**src/rtl/fpga_link_pkg.sv**
```systemverilog
// Shared types and constants for the FPGA-to-FPGA serial link.
package fpga_link_pkg;

    localparam int   DATA_BITS = 8;
    localparam logic LINE_IDLE = 1'b1;

    typedef enum logic [2:0] {
        IDLE,
        START,
        DATA,
        PARITY,
        STOP,
        BREAK
    } rx_state_t;

endpackage

```
**src/rtl/fpga_serial_rx_if.sv**
```systemverilog
// Receive-side link bundle: raw serial line in, parallel byte and strobes out.
interface fpga_serial_rx_if;
    import fpga_link_pkg::*;

    logic                 data_in_s;
    logic [DATA_BITS-1:0] data_out;
    logic                 data_valid;
    logic                 frame_error;
    logic                 shift;
    logic                 busy;

    modport master (
        input  data_in_s,
        output data_out,
        output data_valid,
        output frame_error,
        output shift,
        output busy
    );

    modport slave (
        output data_in_s,
        input  data_out,
        input  data_valid,
        input  frame_error,
        input  shift,
        input  busy
    );

endinterface

```
**src/rtl/fpga_bit_sync.sv**
```systemverilog
// Two-flop synchronizer with falling-edge detect; all flops reset to the idle line level.
module fpga_bit_sync
    import fpga_link_pkg::*;
(
    input  logic clock,
    input  logic reset,
    input  logic async_in,
    output logic sync_out,
    output logic fall
);

    logic meta;
    logic sync;
    logic prev;

    // The third copy only feeds edge detection; it never drives the datapath.
    always_ff @(posedge clock or negedge reset) begin
        if (!reset) begin
            meta <= LINE_IDLE;
            sync <= LINE_IDLE;
            prev <= LINE_IDLE;
        end else begin
            meta <= async_in;
            sync <= meta;
            prev <= sync;
        end
    end

    assign sync_out = sync;
    assign fall     = prev & ~sync;

endmodule

```
**src/rtl/fpga_serial_rx.sv**
```systemverilog
// Asynchronous-frame receiver (start, 8 data LSB first, stop) with framing-error detection.
// Define FPGA_RX_PARITY_EN to add an even-parity bit between the data and stop bits.
module fpga_serial_rx
    import fpga_link_pkg::*;
#(
    parameter int CLKS_PER_BIT = 868
) (
    input  logic             clock,
    input  logic             reset,
    fpga_serial_rx_if.master rx
);

    localparam int CNT_W = $clog2(CLKS_PER_BIT);
    localparam int IDX_W = $clog2(DATA_BITS);
    localparam logic [CNT_W-1:0] BIT_LAST  = CNT_W'(CLKS_PER_BIT - 1);
    localparam logic [CNT_W-1:0] HALF_LAST = CNT_W'(CLKS_PER_BIT / 2 - 1);
    localparam logic [IDX_W-1:0] IDX_LAST  = IDX_W'(DATA_BITS - 1);

    rx_state_t            state;
    rx_state_t            state_next;
    logic [CNT_W-1:0]     cnt;
    logic [IDX_W-1:0]     bit_idx;
    logic [DATA_BITS-1:0] shreg;
    logic                 rx_s;
    logic                 rx_fall;
    logic                 cnt_clear;
    logic                 take_bit;
    logic                 load_out;
    logic                 flag_err;
    logic                 parity_good;

    fpga_bit_sync u_sync (
        .clock    (clock),
        .reset    (reset),
        .async_in (rx.data_in_s),
        .sync_out (rx_s),
        .fall     (rx_fall)
    );

`ifdef FPGA_RX_PARITY_EN
    logic take_par;
    logic par_ok;

    always_ff @(posedge clock or negedge reset) begin
        if (!reset) begin
            par_ok <= 1'b1;
        end else if (take_par) begin
            par_ok <= ~^{shreg, rx_s};
        end
    end

    assign parity_good = par_ok;
`else
    assign parity_good = 1'b1;
`endif

    always_ff @(posedge clock or negedge reset) begin
        if (!reset) begin
            state <= IDLE;
        end else begin
            state <= state_next;
        end
    end

    always_comb begin
        state_next = state;
        cnt_clear  = 1'b0;
        take_bit   = 1'b0;
        load_out   = 1'b0;
        flag_err   = 1'b0;
`ifdef FPGA_RX_PARITY_EN
        take_par   = 1'b0;
`endif
        case (state)
            IDLE: begin
                if (rx_fall) begin
                    state_next = START;
                    cnt_clear  = 1'b1;
                end
            end
            // A start bit that is high again at mid-bit was only a glitch.
            START: begin
                if (cnt == HALF_LAST) begin
                    cnt_clear  = 1'b1;
                    state_next = (rx_s == LINE_IDLE) ? IDLE : DATA;
                end
            end
            DATA: begin
                if (cnt == BIT_LAST) begin
                    cnt_clear = 1'b1;
                    take_bit  = 1'b1;
                    if (bit_idx == IDX_LAST) begin
`ifdef FPGA_RX_PARITY_EN
                        state_next = PARITY;
`else
                        state_next = STOP;
`endif
                    end
                end
            end
`ifdef FPGA_RX_PARITY_EN
            PARITY: begin
                if (cnt == BIT_LAST) begin
                    cnt_clear  = 1'b1;
                    take_par   = 1'b1;
                    state_next = STOP;
                end
            end
`endif
            STOP: begin
                if (cnt == BIT_LAST) begin
                    cnt_clear = 1'b1;
                    if (rx_s == LINE_IDLE) begin
                        load_out   = parity_good;
                        flag_err   = ~parity_good;
                        state_next = IDLE;
                    end else begin
                        flag_err   = 1'b1;
                        state_next = BREAK;
                    end
                end
            end
            // Hold off until the line returns high so a stuck-low line cannot re-trigger.
            BREAK: begin
                if (rx_s == LINE_IDLE) begin
                    state_next = IDLE;
                end
            end
            default: begin
                state_next = IDLE;
            end
        endcase
    end

    always_ff @(posedge clock or negedge reset) begin
        if (!reset) begin
            cnt     <= '0;
            bit_idx <= '0;
            shreg   <= '0;
        end else begin
            if (cnt_clear || state == IDLE || state == BREAK) begin
                cnt <= '0;
            end else begin
                cnt <= cnt + CNT_W'(1);
            end
            if (state == START) begin
                bit_idx <= '0;
            end else if (take_bit) begin
                bit_idx <= bit_idx + IDX_W'(1);
            end
            if (take_bit) begin
                shreg <= {rx_s, shreg[DATA_BITS-1:1]};
            end
        end
    end

    // Strobes are registered, so each lands one clock after its sample point.
    always_ff @(posedge clock or negedge reset) begin
        if (!reset) begin
            rx.data_out    <= '0;
            rx.data_valid  <= 1'b0;
            rx.frame_error <= 1'b0;
            rx.shift       <= 1'b0;
        end else begin
            rx.data_valid  <= load_out;
            rx.frame_error <= flag_err;
            rx.shift       <= take_bit;
            if (load_out) begin
                rx.data_out <= shreg;
            end
        end
    end

    assign rx.busy = (state != IDLE);

endmodule
```
**src/flat_wrapper.sv**
```systemverilog
// flat-port wrapper written by rule: the top's interface ports become plain ports
module fpga_serial_rx_flat import fpga_link_pkg::*;
#(
    parameter int CLKS_PER_BIT = 868
)
  (clock, reset, rx_data_in_s, rx_data_out, rx_data_valid, rx_frame_error, rx_shift, rx_busy);
  fpga_serial_rx_if rx_i ();
  input  logic clock;
  input  logic reset;
  input wire logic [$bits(rx_i.data_in_s)-1:0] rx_data_in_s;
  output wire logic [$bits(rx_i.data_out)-1:0] rx_data_out;
  output wire logic [$bits(rx_i.data_valid)-1:0] rx_data_valid;
  output wire logic [$bits(rx_i.frame_error)-1:0] rx_frame_error;
  output wire logic [$bits(rx_i.shift)-1:0] rx_shift;
  output wire logic [$bits(rx_i.busy)-1:0] rx_busy;
  assign rx_i.data_in_s = rx_data_in_s;
  assign rx_data_out = rx_i.data_out;
  assign rx_data_valid = rx_i.data_valid;
  assign rx_frame_error = rx_i.frame_error;
  assign rx_shift = rx_i.shift;
  assign rx_busy = rx_i.busy;
  fpga_serial_rx #(.CLKS_PER_BIT(CLKS_PER_BIT)) u_core (.clock(clock), .reset(reset), .rx(rx_i));
endmodule
```
**config.mk**
```make
export PLATFORM = asap7
export DESIGN_NAME = fpga_serial_rx_flat
export DESIGN_NICKNAME = d
export VERILOG_FILES = /design/src/rtl/fpga_link_pkg.sv /design/src/rtl/fpga_serial_rx_if.sv /design/src/rtl/fpga_bit_sync.sv /design/src/rtl/fpga_serial_rx.sv /design/src/flat_wrapper.sv
export SDC_FILE = /design/constraint.sdc
export NUM_CORES = 1
export LEC_CHECK = 0
export ABC_AREA = 1
export BUFFER_PORTS_ARGS = -buffer_cell BUFx2_ASAP7_75t_R
export CAP_MARGIN = 20
export CORE_ASPECT_RATIO = 1.2
export CORE_UTILIZATION = 35
export CORNER = BC
export CTS_CLUSTER_SIZE = 30
export DETAILED_ROUTE_END_ITERATION = 8
export GPL_TIMING_DRIVEN = 0
export SYNTH_ARGS = -nofsm -noshare
export SYNTH_HDL_FRONTEND = slang
export SYNTH_HIERARCHICAL = 1
export SYNTH_MINIMUM_KEEP_SIZE = 0
export SYNTH_SLANG_ARGS = --single-unit
export TNS_END_PERCENT = 30
```
**constraint.sdc**
```tcl
# times in ps, capacitances in fF
create_clock -name clock -period 500 [get_ports clock]
set_input_delay 25 -clock clock [delete_from_list [all_inputs] [get_ports clock]]
set_output_delay 25 -clock clock [all_outputs]
set_load 0.5 [all_outputs]
```
* After elaboration in Yosys (flattened, before gate mapping)
Index checks and enable logic that the tools add are counted. Widths: inputs -> output; s select.
Cells by class: equal/unequal tests 13, bitwise logic cells 2, add/sub/neg operators 2, reduce and logical (&&, ||, !) cells 7, mux-type cells 23
Operators by type and width (count):
- $mux 3 | 9
- $pmux 3 s5 | 1
- $add 10x1->10 const B | 1
- $eq 10x10->1 const B | 1
- $eq 10x9->1 const B | 1
- $mux 1 | 10
- $mux 10 | 1
- $ne 2x1->1 const B | 5
- $eq 3x3->1 const B | 3
- $reduce_and 6->1 | 1
- $add 3x1->3 const B | 1
- $eq 3x1->1 const B | 1
- $eq 3x2->1 const B | 1
- $logic_not 3->1 | 1
- $pmux 1 s3 | 1
- $reduce_bool 3->1 | 1
- $logic_or 1x1->1 | 2
- $mux 2 | 1
- $ne 2x2->1 const B | 1
- $reduce_bool 2->1 | 1
- $reduce_or 2->1 | 1
- $and 1x1->1 | 1
- $not 1->1 | 1
Storage, ports and cells: register bits 38, output and inout bits 12, input bits 3

* Longest topological paths before layout
Gate-level depths: netlist of the first run.
word-level depth 7, mapped depth 9

* Modules after synthesis
Netlist of the first run, hierarchy kept.
Modules (own cells, without submodules):
- fpga_serial_rx | cells each 203, sequential area each 13.268 um2, area an instance 28.737 um2, times used 1
- fpga_bit_sync | cells each 7, sequential area each 1.137 um2, area an instance 1.458 um2, times used 1

* Least setup slack after synthesis of the first run
Ideal clock, no wire load.
kind reg-to-reg, start point register u_core.cnt[5], end point register u_core/rx.data_out[6] (netlist name), cell stages (with the launch flop) 8, path slack 315.6 ps, library setup time 14.6 ps, data arrival time 169.8 ps, buffers on the path 1, cells stage by stage DFFASRHQNx1 -> NOR2x1 -> NAND3x2 -> NOR2x2 -> AND2x4 -> BUFx6f -> NOR2x1 -> AO21x2
Between the ends: longest elaborated chain between the ends 3
RTL lines:
- start: declaration | RTL line fpga_serial_rx.sv:21 | logic [CNT_W-1:0] cnt;
- start signal: assignment | RTL line fpga_serial_rx.sv:144 | cnt <= cnt + CNT_W'(1);
- $eq 10x10->1 | RTL line fpga_serial_rx.sv:111 | if (cnt == BIT_LAST) begin
- $mux 1 | RTL line fpga_serial_rx.sv:111
- $mux 1 | RTL line fpga_serial_rx.sv:74 | case (state)
- net u_core.load_out | RTL line fpga_serial_rx.sv:28 | logic load_out;
The timed path passes the listed nets, and every way through them passes these cells. A chain may end at the register's enable or synchronous reset.

* Final worst setup path of the first run
start point register u_core.cnt[5], end point register u_core/rx.data_out[6] (netlist name)
Between the ends: longest elaborated chain between the ends 3
RTL lines (RTL line):
- $eq 10x10->1 | fpga_serial_rx.sv:111
- $mux 1 | fpga_serial_rx.sv:111
- $mux 1 | fpga_serial_rx.sv:74
- net u_core.load_out | fpga_serial_rx.sv:28
The timed path passes the listed nets, and every way through them passes these cells.

==> results of run 1 <==
-- cell usage after synthesis (all sizes together) --
master,instances,share of area (%)
AND3,7,2.0
BUF,4,1.7
AND4,1,0.34
TIEHI,2,0.29
NOR3,2,1.1
INV,39,5.9
AO21,21,6.1
NAND2,17,5.5
OA21,2,0.68
DFFASRHQN,38,48
OAI21,5,1.9
NAND3,7,4.2
AOI21,4,1.5
NOR2,50,16
XOR2,5,2.7
XNOR2,3,1.6
AND2,3,1.1
-- critical path, stage by stage (launching register included) --
cell and delay [ps]:
DFFASRHQNx1 62, NOR2x1 22, NAND3x2 20, NOR2x2 16, AND2x4 24, BUFx6f 19
NOR2x1 7, AO21x2 12
-- flip-flops by register name (all words and copies together) (netlist names) --
signal	count
u_core/u_sync/meta	1
u_core/u_sync/sync_out	1
u_core/rx.data_valid	1
u_core/rx.shift	1
u_core/rx.frame_error	1
u_core/bit_idx	3
u_core/shreg	8
u_core/cnt	10
u_core/rx.data_out	8
u_core/u_sync/prev	1
u_core/state	3
-- per-stage QoR --
stage	utilization (%)	setup slack, ps	instances	instance area (sq um)
after floorplan	-	316	246	31.8
after global placement	41.5	305	334	34.9
after detailed placement	41.5	305	334	34.9
after CTS	42.4	299	344	35.7
after global routing	42.4	290	344	35.7
final	42.4	298	344	35.7
-- routing by layer --
layer / vias to the layer above / part of all wire [%] / GRT usage [%] / wire length (um)
M4: 10 / 4.9 / 1.67 / 21
M1: 713 / - / - / -
M3: 38 / 51 / 9.57 / 219
M2: 981 / 42 / 9.14 / 180
M5: 0 / 1.9 / 1.30 / 8
M6: 0 / 0 / 0 / 0
M7: - / 0 / 0 / 0
-- report_power, final --
part	total [mW]	switching, mW	leakage, nW	internal, mW
registers	0.0837	0.00867	3.87	0.0750
clock network	0.0616	0.0441	0.397	0.0175
logic	0.0811	0.0542	11.7	0.0269
-- cell families after synthesis --
group / after synthesis
AO/OA/AOI/OAI: 32
XOR/XNOR: 8
buffers and inverters: 43
flip-flops: 38
other: 2
AND/OR/NAND/NOR: 87
-- timing repair --
item,in CTS,in global routing
endpoints found under the hold margin,1,0
hold buffers,2,0
gates resized for setup,0,0
-- cell type report --
type | instances | area, sq um | share of cell area [%]
flip-flops and latches | 38 | 14.4 | 40.3
multi-input cells | 127 | 13.4 | 37.5
well taps | 74 | 2.16 | 6.04
inverters | 39 | 1.79 | 5.02
tie cells | 38 | 1.66 | 4.65
repair buffers | 16 | 1.17 | 3.27
plain buffers | 4 | 0.525 | 1.47
clock buffers | 5 | 0.365 | 1.02
clock inverters | 3 | 0.248 | 0.694
-- worst max-delay path by stage --
stage | from | end | depth (start not counted)
floorplan | u_core/cnt[5] | u_core/rx.data_out[6] | 7
global placement | u_core/cnt[5] | u_core/rx.data_out[6] | 7
detailed placement | u_core/cnt[5] | u_core/rx.data_out[6] | 7
CTS | u_core/cnt[5] | u_core/rx.data_out[6] | 7
global route | u_core/cnt[2] | u_core/rx.data_out[6] | 8
finish | u_core/cnt[5] | u_core/rx.data_out[6] | 7
==> run metrics, run 1 <==
status=completed; Leakage=between 15 and 20 nW; fmax=approximately 4900 MHz; Rows=37; post-synthesis adder-cell area fraction=0%; slew margin rel.=60.2%; clk slew on worst S/H paths=31 ps; post-synthesis xor/xnor area fraction=between 4 and 5%; Simple-Gate Fraction of Synth Area=between 20% and 30%; # fillers=441; setup_tns=0 ps; DRC Markers=0; Global Route Usage Sum=approximately 4.4%; Worst Path Required=around 530 ps; Area Growth Syn to Fin=18.3%; Final Hold Vio Count=0; CP Max Fanout=10; die width=approximately 10 um; routed wire length=around 430 um; crit end category=flip-flop; RSZ-0062 raised after global routing=false; chip height=roughly 12 um; ANT cells=0; synthesized area=30.2 sq um; Skew-Pair Late Insertion Delay=41 ps; Setup Viol. Count Final=0; CTS tree=built; mean cell area of the mapped netlist=0.144 sq um; RR Endpoint=u_core/rx.data_out[6]; Routability Congestion=0.509; commonest non-fill, non-tap cells in the layout=44 x NOR2x1, 38 x DFFASRHQNx1, 38 x TIEHIx1; GRT overflow=0; MaxCap Viol Count=0; Slew Limit Fails=0; flip-flop and latch count after synthesis=38; Post-CTS Setup Bufs=0; CTS buffer count=5; Via Count=about 1700; Vias/cell=about 5; clk_skew=4.34 ps; Distinct cells, synth=25; WP data arrival=about 230 ps; Initial Util=35.9%; CTS max path bufs=2; period utilization=40.4%; Worst R2R Setup Slack=just under 300 ps; Worst Reg2Reg Path Length in Cells=7; YS warnings=34; Layout Nets=approximately 270; placeable core region=84.2 sq um; die area=between 100 and 150 sq um; commonest non-fill, non-tap cell in the layout=NOR2x1; Cells after Synth=between 200 and 250; wire length per cell=between 1 and 1.5 um; root buffer cell=BUFx2; Compound-Gate Fraction of Synth Area=about a tenth; share of post-route cells with drive strength above 1=about a fifth; # port buffers=14; register area share after synthesis=47.7%; Worst-Margin Slew=~130 ps; hpwl dp=318 um; initial drt markers=14; CP startpoint kind=flip-flop; critical path class=reg -> reg; Routed Antenna Nets=0; Sink Count=38; H-tree levels=2; main combinational cell family by area after synthesis=simple AND/OR/NAND/NOR gates; Top-Level Pins=15; total power=between 0.2 and 0.25 mW; pin count of the biggest net entering global routing=39; Pwr Density=~6300 nW/um^2; RR Startpoint=u_core/cnt[5]; first-pass GRT wire length=roughly 740 um; Hold WS=~2.6 ps; class of the worst hold path=in -> async; fin crit period=slightly above 200 ps; drt pass-1 iters=3; Max IR drop VDD=about 1.6 mV; vias in the first global route=1666
Note: power is estimated with default switching activity, not from simulation.
==> run 2, diff against run 1 <==
--- a/config.mk
+++ b/config.mk
@@ -5,7 +5,7 @@
 export SDC_FILE = /design/constraint.sdc
 export NUM_CORES = 1
 export LEC_CHECK = 0
-export ABC_AREA = 1
+export ABC_AREA = 0
 export BUFFER_PORTS_ARGS = -buffer_cell BUFx2_ASAP7_75t_R
 export CAP_MARGIN = 20
 export CORE_ASPECT_RATIO = 1.2
==> constraint.sdc (replaced) <==
# times in ps, capacitances in fF
create_clock -name clock -period 175 [get_ports clock]
set_input_delay 8.75 -clock clock [delete_from_list [all_inputs] [get_ports clock]]
set_output_delay 8.75 -clock clock [all_outputs]
set_load 0.5 [all_outputs]
==> run 2 against run 1 <==
Highest routed layer unchanged. Clock power rose to 3.6 times the previous value. Worst setup slack got worse by 320 ps. Synthesized area fell by 10%. Hold slack got worse by 2.2 ps. Routed wire length fell by 2.6%. Final area fell by 4.8%. Critical path depth fell by 1. Fmax barely moved. First-iteration DRC count rose by 86%. The flow now finishes with violations (setup timing). Critical path type unchanged. Global-route usage rose by 0.30 points. Total power rose to 3.0 times the previous value.
==> run metrics, run 2 <==
status=complete, but fails checks; violated checks=setup timing; register area share after synthesis=53.1% (+5.4 points); fraction of registers with async set or reset after synthesis=100% (unchanged); placeable core region=75.5 sq um (-10%); Routability Congestion=0.508 (-0.27%); Storage cell area=14.4 sq um (unchanged); fin crit period=202 ps (-0.178 ps); CP startpoint kind=flip-flop; ANT cells=0 (unchanged); flip-flop and latch count after synthesis=38 (unchanged); Routed Antenna Nets=0 (unchanged); die area=117 sq um (-8.4%); YS warnings=34 (unchanged); clk slew on worst S/H paths=27 ps (-4 ps); GRT overflow=0 (unchanged); Hold WS=0.306 ps (-2.25 ps); commonest cells in the netlist=38 x DFFASRHQNx1, 24 x INVx1, 15 x AOI21x1; Distinct cells, synth=30 (+20%); period utilization=115% (+75 points); MaxCap Viol Count=0 (unchanged); largest registers=u_core/cnt (10), u_core/rx.data_out (8), u_core/shreg (8); synthesized area=27.1 sq um (-10%); vias in the first global route=1611 (-3.3%); WL M2=163 um (-9.4%); Yosys top cell area share=53.1% (+5.4 points); Global Route Usage Sum=4.75% (+0.30 points); Slew Limit Fails=0 (unchanged); commonest non-fill, non-tap cells in the layout=38 x DFFASRHQNx1, 38 x TIEHIx1, 25 x BUFx2; hpwl dp=289 um (-9.1%); wire length per cell=1.32 um (+5.7%); Leakage=17.9 nW (+12%); Worst Path Required=201 ps (-326 ps); Vias/cell=5.26 (+3.8%); crit end category=flip-flop; top cells by area, synth=DFFASRHQNx1 53%, AOI21x1 6.4%, AND2x4 4.8%, AND2x2 4.5%, INVx1 3.9%; multi-input logic area=10.8 sq um (-19%); pin count of the biggest net entering global routing=39 (unchanged); Sink Count=38 (unchanged); Cells after Synth=174 (-17%); Rows=35 (-5.4%); die width=10.0 um (-4.2%); mean cell area of the mapped netlist=0.156 sq um (+8.5%); Max IR drop VDD=4.49 mV (+190%); WP data arrival=228 ps (about the same); # port buffers=14 (unchanged); # fillers=419 (-5.0%); clk_skew=2.92 ps (-1.42 ps); CTS tree=built; first-pass GRT wire length=713 um (-3.3%); Via Count=1667 (-4.3%); Cells after DPL=294 (-12%); critical path class=reg -> reg; Synth area leader=DFFASRHQNx1; setup_tns=-620 ps (-620 ps); slew margin rel.=60.2% (about the same); setup ws final=-26.9 ps (-325 ps); class of the worst hold path=in -> async; root buffer cell=BUFx2; Final Hold Vio Count=0 (unchanged); chip height=11.6 um (-4.4%); fmax=4950 MHz (about the same); Initial Util=35.9% (+0.047 points); DRC Markers=0 (unchanged); Layout Nets=249 (-8.5%); post-route cell area=34.0 sq um (-4.8%); placed instance area=31.8 sq um (-9.1%); share of post-route cells with drive strength above 1=33.6% (+13 points); Top-Level Pins=15 (unchanged); Worst-Margin Slew=127 ps (+0.114 ps); Skew-Pair Late Insertion Delay=39 ps (-2 ps); final std cells w/o fill=317 (-7.8%); Area Growth Syn to Fin=25.3%; initial drt markers=26 (+12); Pwr Density=20300 nW/um^2 (+220%); CTS max path bufs=2 (unchanged); M3 wire length=225 um (+2.7%); drt pass-1 iters=2 (-1); Biggest register=u_core/cnt; H-tree levels=2 (unchanged); RSZ-0062 raised after global routing=true; Setup Viol. Count Final=34 (+34); routed wire length=418 um (-2.6%); max reg flops=10 (unchanged); most common cell in the synthesized netlist=DFFASRHQNx1; main flop type after synthesis=DFFASRHQNx1; M4 wire len=19 um (-9.5%); CP Max Fanout=9 (-1); CTS buffer count=5 (unchanged)
run 2: changes by cell type in the layout (fill, tap and decap cells not counted), sizes merged, moves of 3 or more:
| cell | previous run | this run |
|---|---|---|
| AO21 | 21 | 3 |
| OAI21 | 5 | 2 |
| NOR2 | 50 | 5 |
| OR3 | 0 | 9 |
| INV | 42 | 28 |
| AND2 | 3 | 23 |
| NAND3 | 7 | 0 |
| NAND2 | 17 | 10 |
| OR2 | 0 | 4 |
| AND3 | 7 | 12 |
| AOI21 | 4 | 15 |
| BUF | 25 | 41 |
| OR5 | 0 | 5 |
run 2: per-layer routing:
metal  up-vias  global-route usage [%]  share of wire [%]
M7           -                       0                  0
M6           0                       0                  0
M5           0                    1.54                2.4
M4          10                    1.73                4.5
M3          39                    10.5                 54
M2         950                    9.31                 39
M1         668                       -                  -
run 2: final timing paths:
path / from / end / slack (ps) / depth (start not counted)
worst min-delay path: reset / u_core/rx.data_out[7] / 0.3 / 2
min in group clock: rx_data_in_s / u_core/u_sync/meta / 13 / 5
max in group asynchronous: reset / u_core/u_sync/meta / 125 / 2
worst max register to register: u_core/cnt[3] / u_core/rx.data_out[4] / -27 / 6
worst max-delay path: u_core/cnt[3] / u_core/rx.data_out[4] / -27 / 6
worst min register to register: u_core/u_sync/meta / u_core/u_sync/sync_out / 31 / 1
run 2: cell families after synthesis:
family	count (synthesis)	share of synthesized area (%)
AND/OR/NAND/NOR	70	25.4
other	2	0.322
AO/OA/AOI/OAI	28	12.1
XOR/XNOR	4	2.36
buffers and inverters	32	6.72
flip-flops	38	53.1
run 2: worst max-delay path, stage by stage (launching register included):
cell,delay (ps)
DFFASRHQNx1,53
NAND2x1,10
OR5x1,42
OR5x1,37
BUFx6f,18
AND2x4,16
AOI21x1,8
run 2: area by class of cell:
| cell class | count | area share, % |
|---|---|---|
| timing repair buffer | 29 | 6.82 |
| multi-input combinational | 102 | 31.8 |
| tie | 38 | 4.89 |
| buffer | 5 | 1.76 |
| inverter | 27 | 3.82 |
| sequential | 38 | 42.4 |
| clock buffer | 7 | 2.27 |
| tap | 70 | 6.00 |
| clock inverter | 1 | 0.257 |
run 2: stage by stage:
| stage | utilization (%) | setup WS, ps | power, mW |
|---|---|---|---|
| 4_1_cts | 44.8 | -28.5 | 0.688 |
| 3_3_place_gp | 42.1 | -34.4 | 0.442 |
| 5_1_grt | 45.0 | -32.5 | 0.716 |
| 6_report | 45.0 | -26.9 | 0.690 |
| 3_5_place_dp | 42.1 | -35.9 | 0.444 |
| 2_1_floorplan | - | -26.4 | 0.421 |
run 2: power by group:
group          switching, mW  leakage [nW]  internal (mW)
registers             0.0370          3.95          0.251
clock network          0.113         0.663          0.107
logic                 0.0813          13.3          0.101
total                  0.232          17.9          0.459
run 2: what timing repair did:
item                       4_1_cts  5_1_grt
hold buffers                     5        0
setup buffers                    8        2
setup endpoints to repair       31       33
hold endpoints to repair        36        0
gates resized for setup          3        0
pin swaps                        4        3
==> run 3, diff against run 2 <==
--- a/config.mk
+++ b/config.mk
@@ -9,11 +9,13 @@
 export BUFFER_PORTS_ARGS = -buffer_cell BUFx2_ASAP7_75t_R
 export CAP_MARGIN = 20
 export CORE_ASPECT_RATIO = 1.2
+export CORE_MARGIN = 1
 export CORE_UTILIZATION = 35
 export CORNER = BC
 export CTS_CLUSTER_SIZE = 30
 export DETAILED_ROUTE_END_ITERATION = 8
 export GPL_TIMING_DRIVEN = 0
+export SETUP_SLACK_MARGIN = 30.0
 export SYNTH_ARGS = -nofsm -noshare
 export SYNTH_HDL_FRONTEND = slang
 export SYNTH_HIERARCHICAL = 1
==> run 3 against run 2 <==
The flow still finishes with violations (setup timing). Flip-flop and latch count unchanged. Die area unchanged. Sequential share of layout area down 0.61 points. Critical path type unchanged. Largest cell class unchanged. Largest power group unchanged.
==> run metrics, run 3 (synthesis gave the netlist of run 2 again) <==
class of the worst hold path=in -> async; Psw=0.235 mW (+1.3%); CTS max path bufs=2 (unchanged); violated checks=setup timing; CTS tree=built; M4 wire len=19 um (unchanged); RSZ-0062 raised after global routing=true; Slew Limit Fails=0 (unchanged); placed instance area=31.8 sq um (unchanged); fin crit period=202 ps (+0.196 ps); WL M2=165 um (+1.2%); CP startpoint kind=flip-flop; Layout Nets=253 (+1.6%); die area=117 sq um (unchanged); fmax=4950 MHz (about the same); Clk pwr share=31.5% (-0.4 points); Worst Path Required=201 ps (about the same); H-tree levels=2 (unchanged); Leakage=18.7 nW (+4.7%); M3 GRT Util=10.5% (+0.053 points); GRT M4 Usage=1.73% (unchanged); Worst R2R Setup Slack=-27 ps (about the same); Skew-Pair Late Insertion Delay=39 ps (about the same); CP Max Fanout=9 (unchanged); initial drt markers=19 (-27%); post-route cell area=34.5 sq um (+1.5%); share of post-route cells with drive strength above 1=34.7% (+1.1 points); Setup Viol. Count Final=34 (unchanged); Biggest register=u_core/cnt; drt pass-1 iters=2 (unchanged); Sw Share=33.5% (-0.10 points); clk_skew=2.99 ps (+0.0768 ps); routed wire length=423 um (+1.2%); CTS buffer count=5 (unchanged); Sink Count=38 (unchanged); critical path class=reg -> reg; M3 wire length=228 um (+1.3%); P_int=0.467 mW (+1.7%); crit end category=flip-flop; # port buffers=14 (unchanged); root buffer cell=BUFx2; wire length per cell=1.32 um (about the same); ANT cells=0 (unchanged); period utilization=115% (about the same); clk slew on worst S/H paths=26 ps (about the same); combinational share of power=27.5% (+1.1 points); Pwr Density=20300 nW/um^2 (+0.10%); Setup WS pre-CTS=-35.9 ps (unchanged); Global Route Usage Sum=4.75% (-0.0061 points); slew margin rel.=60.0% (-0.12 points); hpwl dp=289 um (unchanged); die width=10.0 um (unchanged); first-pass GRT wire length=712 um (-0.14%); status=complete, but fails checks; Worst-Margin Slew=128 ps (+0.371 ps); Via Count=1661 (-0.36%); placeable core region=75.5 sq um (unchanged); pin count of the biggest net entering global routing=39 (unchanged); Routability Congestion=0.508 (unchanged); chip height=11.6 um (unchanged); commonest non-fill, non-tap cells in the layout=38 x DFFASRHQNx1, 38 x TIEHIx1, 24 x INVx1; Most Crowded Layer GR=M3; MaxCap Viol Count=0 (unchanged); Vias/cell=5.17 (-1.6%); largest registers=u_core/cnt (10), u_core/rx.data_out (8), u_core/shreg (8); Max IR drop VDD=4.50 mV (+0.35%); vias in the first global route=1617 (+0.37%); Routed Antenna Nets=0 (unchanged); max reg flops=10 (unchanged); setup_tns=-636 ps (-15.3 ps); # fillers=416 (-0.72%); setup ws final=-27.1 ps (-0.196 ps); Area Growth Syn to Fin=27.1%; Rows=35 (unchanged); M2 Usage GRT=9.21% (-0.097 points); DRC Markers=0 (unchanged); Top-Level Pins=15 (unchanged); Initial Util=35.9% (unchanged); GRT overflow=0 (unchanged); sequential power share=41.0% (-0.7 points); final core occ=45.7% (+0.66 points); Final Hold Vio Count=0 (unchanged); WP data arrival=229 ps (about the same)
==> run 3: changes by cell type in the layout (fill, tap and decap cells not counted), sizes merged <==
| cell | change |
|---|---|
| BUF | +4 |
==> run 3: area by class of cell <==
type                       count  area [sq um]  area share [%]
buffer                         5         0.612            1.78
clock inverter                 1        0.0875           0.254
tie                           38          1.66            4.82
timing repair buffer          33          2.74            7.95
multi-input combinational    102          10.9            31.5
clock buffer                   7         0.773            2.24
sequential                    38          14.4            41.8
inverter                      27          1.30            3.76
tap                           70          2.04            5.92
==> run 3: final timing paths <==
path                       cells past startpoint                from                     end
hold / removal                                 2               reset   u_core/rx.data_out[7]
setup / recovery                               6       u_core/cnt[3]   u_core/rx.data_out[4]
setup reg to reg                               6       u_core/cnt[3]   u_core/rx.data_out[4]
hold reg to reg                                1  u_core/u_sync/meta  u_core/u_sync/sync_out
min in group clock                             5        rx_data_in_s      u_core/u_sync/meta
max in group asynchronous                      2               reset      u_core/u_sync/meta
==> run 3: repair_timing <==
| action | 4_1_cts | 5_1_grt |
|---|---|---|
| pin swaps | 10 | 6 |
| cloned | 0 | 1 |
| setup buffers | 8 | 5 |
| endpoints found under the setup margin | 36 | 36 |
| resized for setup | 5 | 3 |
| hold buffers | 5 | 0 |
| endpoints found under the hold margin | 36 | 0 |
==> run 3: metal layers <==
layer,up-vias,part of all wire [%]
M3,40,54
M1,676,-
M4,10,4.5
M7,-,0
M6,0,0
M2,935,39
M5,0,2.4
==> run 3: critical path: stages (launching register included) <==
cell and delay, ps:
DFFASRHQNx1 53, NAND2x1 11, OR5x1 42, OR5x1 37, BUFx6f 18, AND2x4 16, AOI21x1 8
==> run 3: power by group through the flow <==
stage	clock network (mW)	registers, mW	logic, mW
final	0.221	0.287	0.193
after global routing	0.234	0.289	0.202
after CTS	0.225	0.288	0.176
after detailed placement	0	0.306	0.138
after global placement	0	0.306	0.136
after floorplan	0	0.299	0.121
==> run 3: through the flow <==
step,total power [mW],hold WS [ps],std cells
after floorplan,0.421,-17.0,210
after global placement,0.442,9.92,294
after detailed placement,0.444,9.87,294
after CTS,0.689,2.17,315
after global routing,0.725,3.51,321
final,0.701,0.548,321
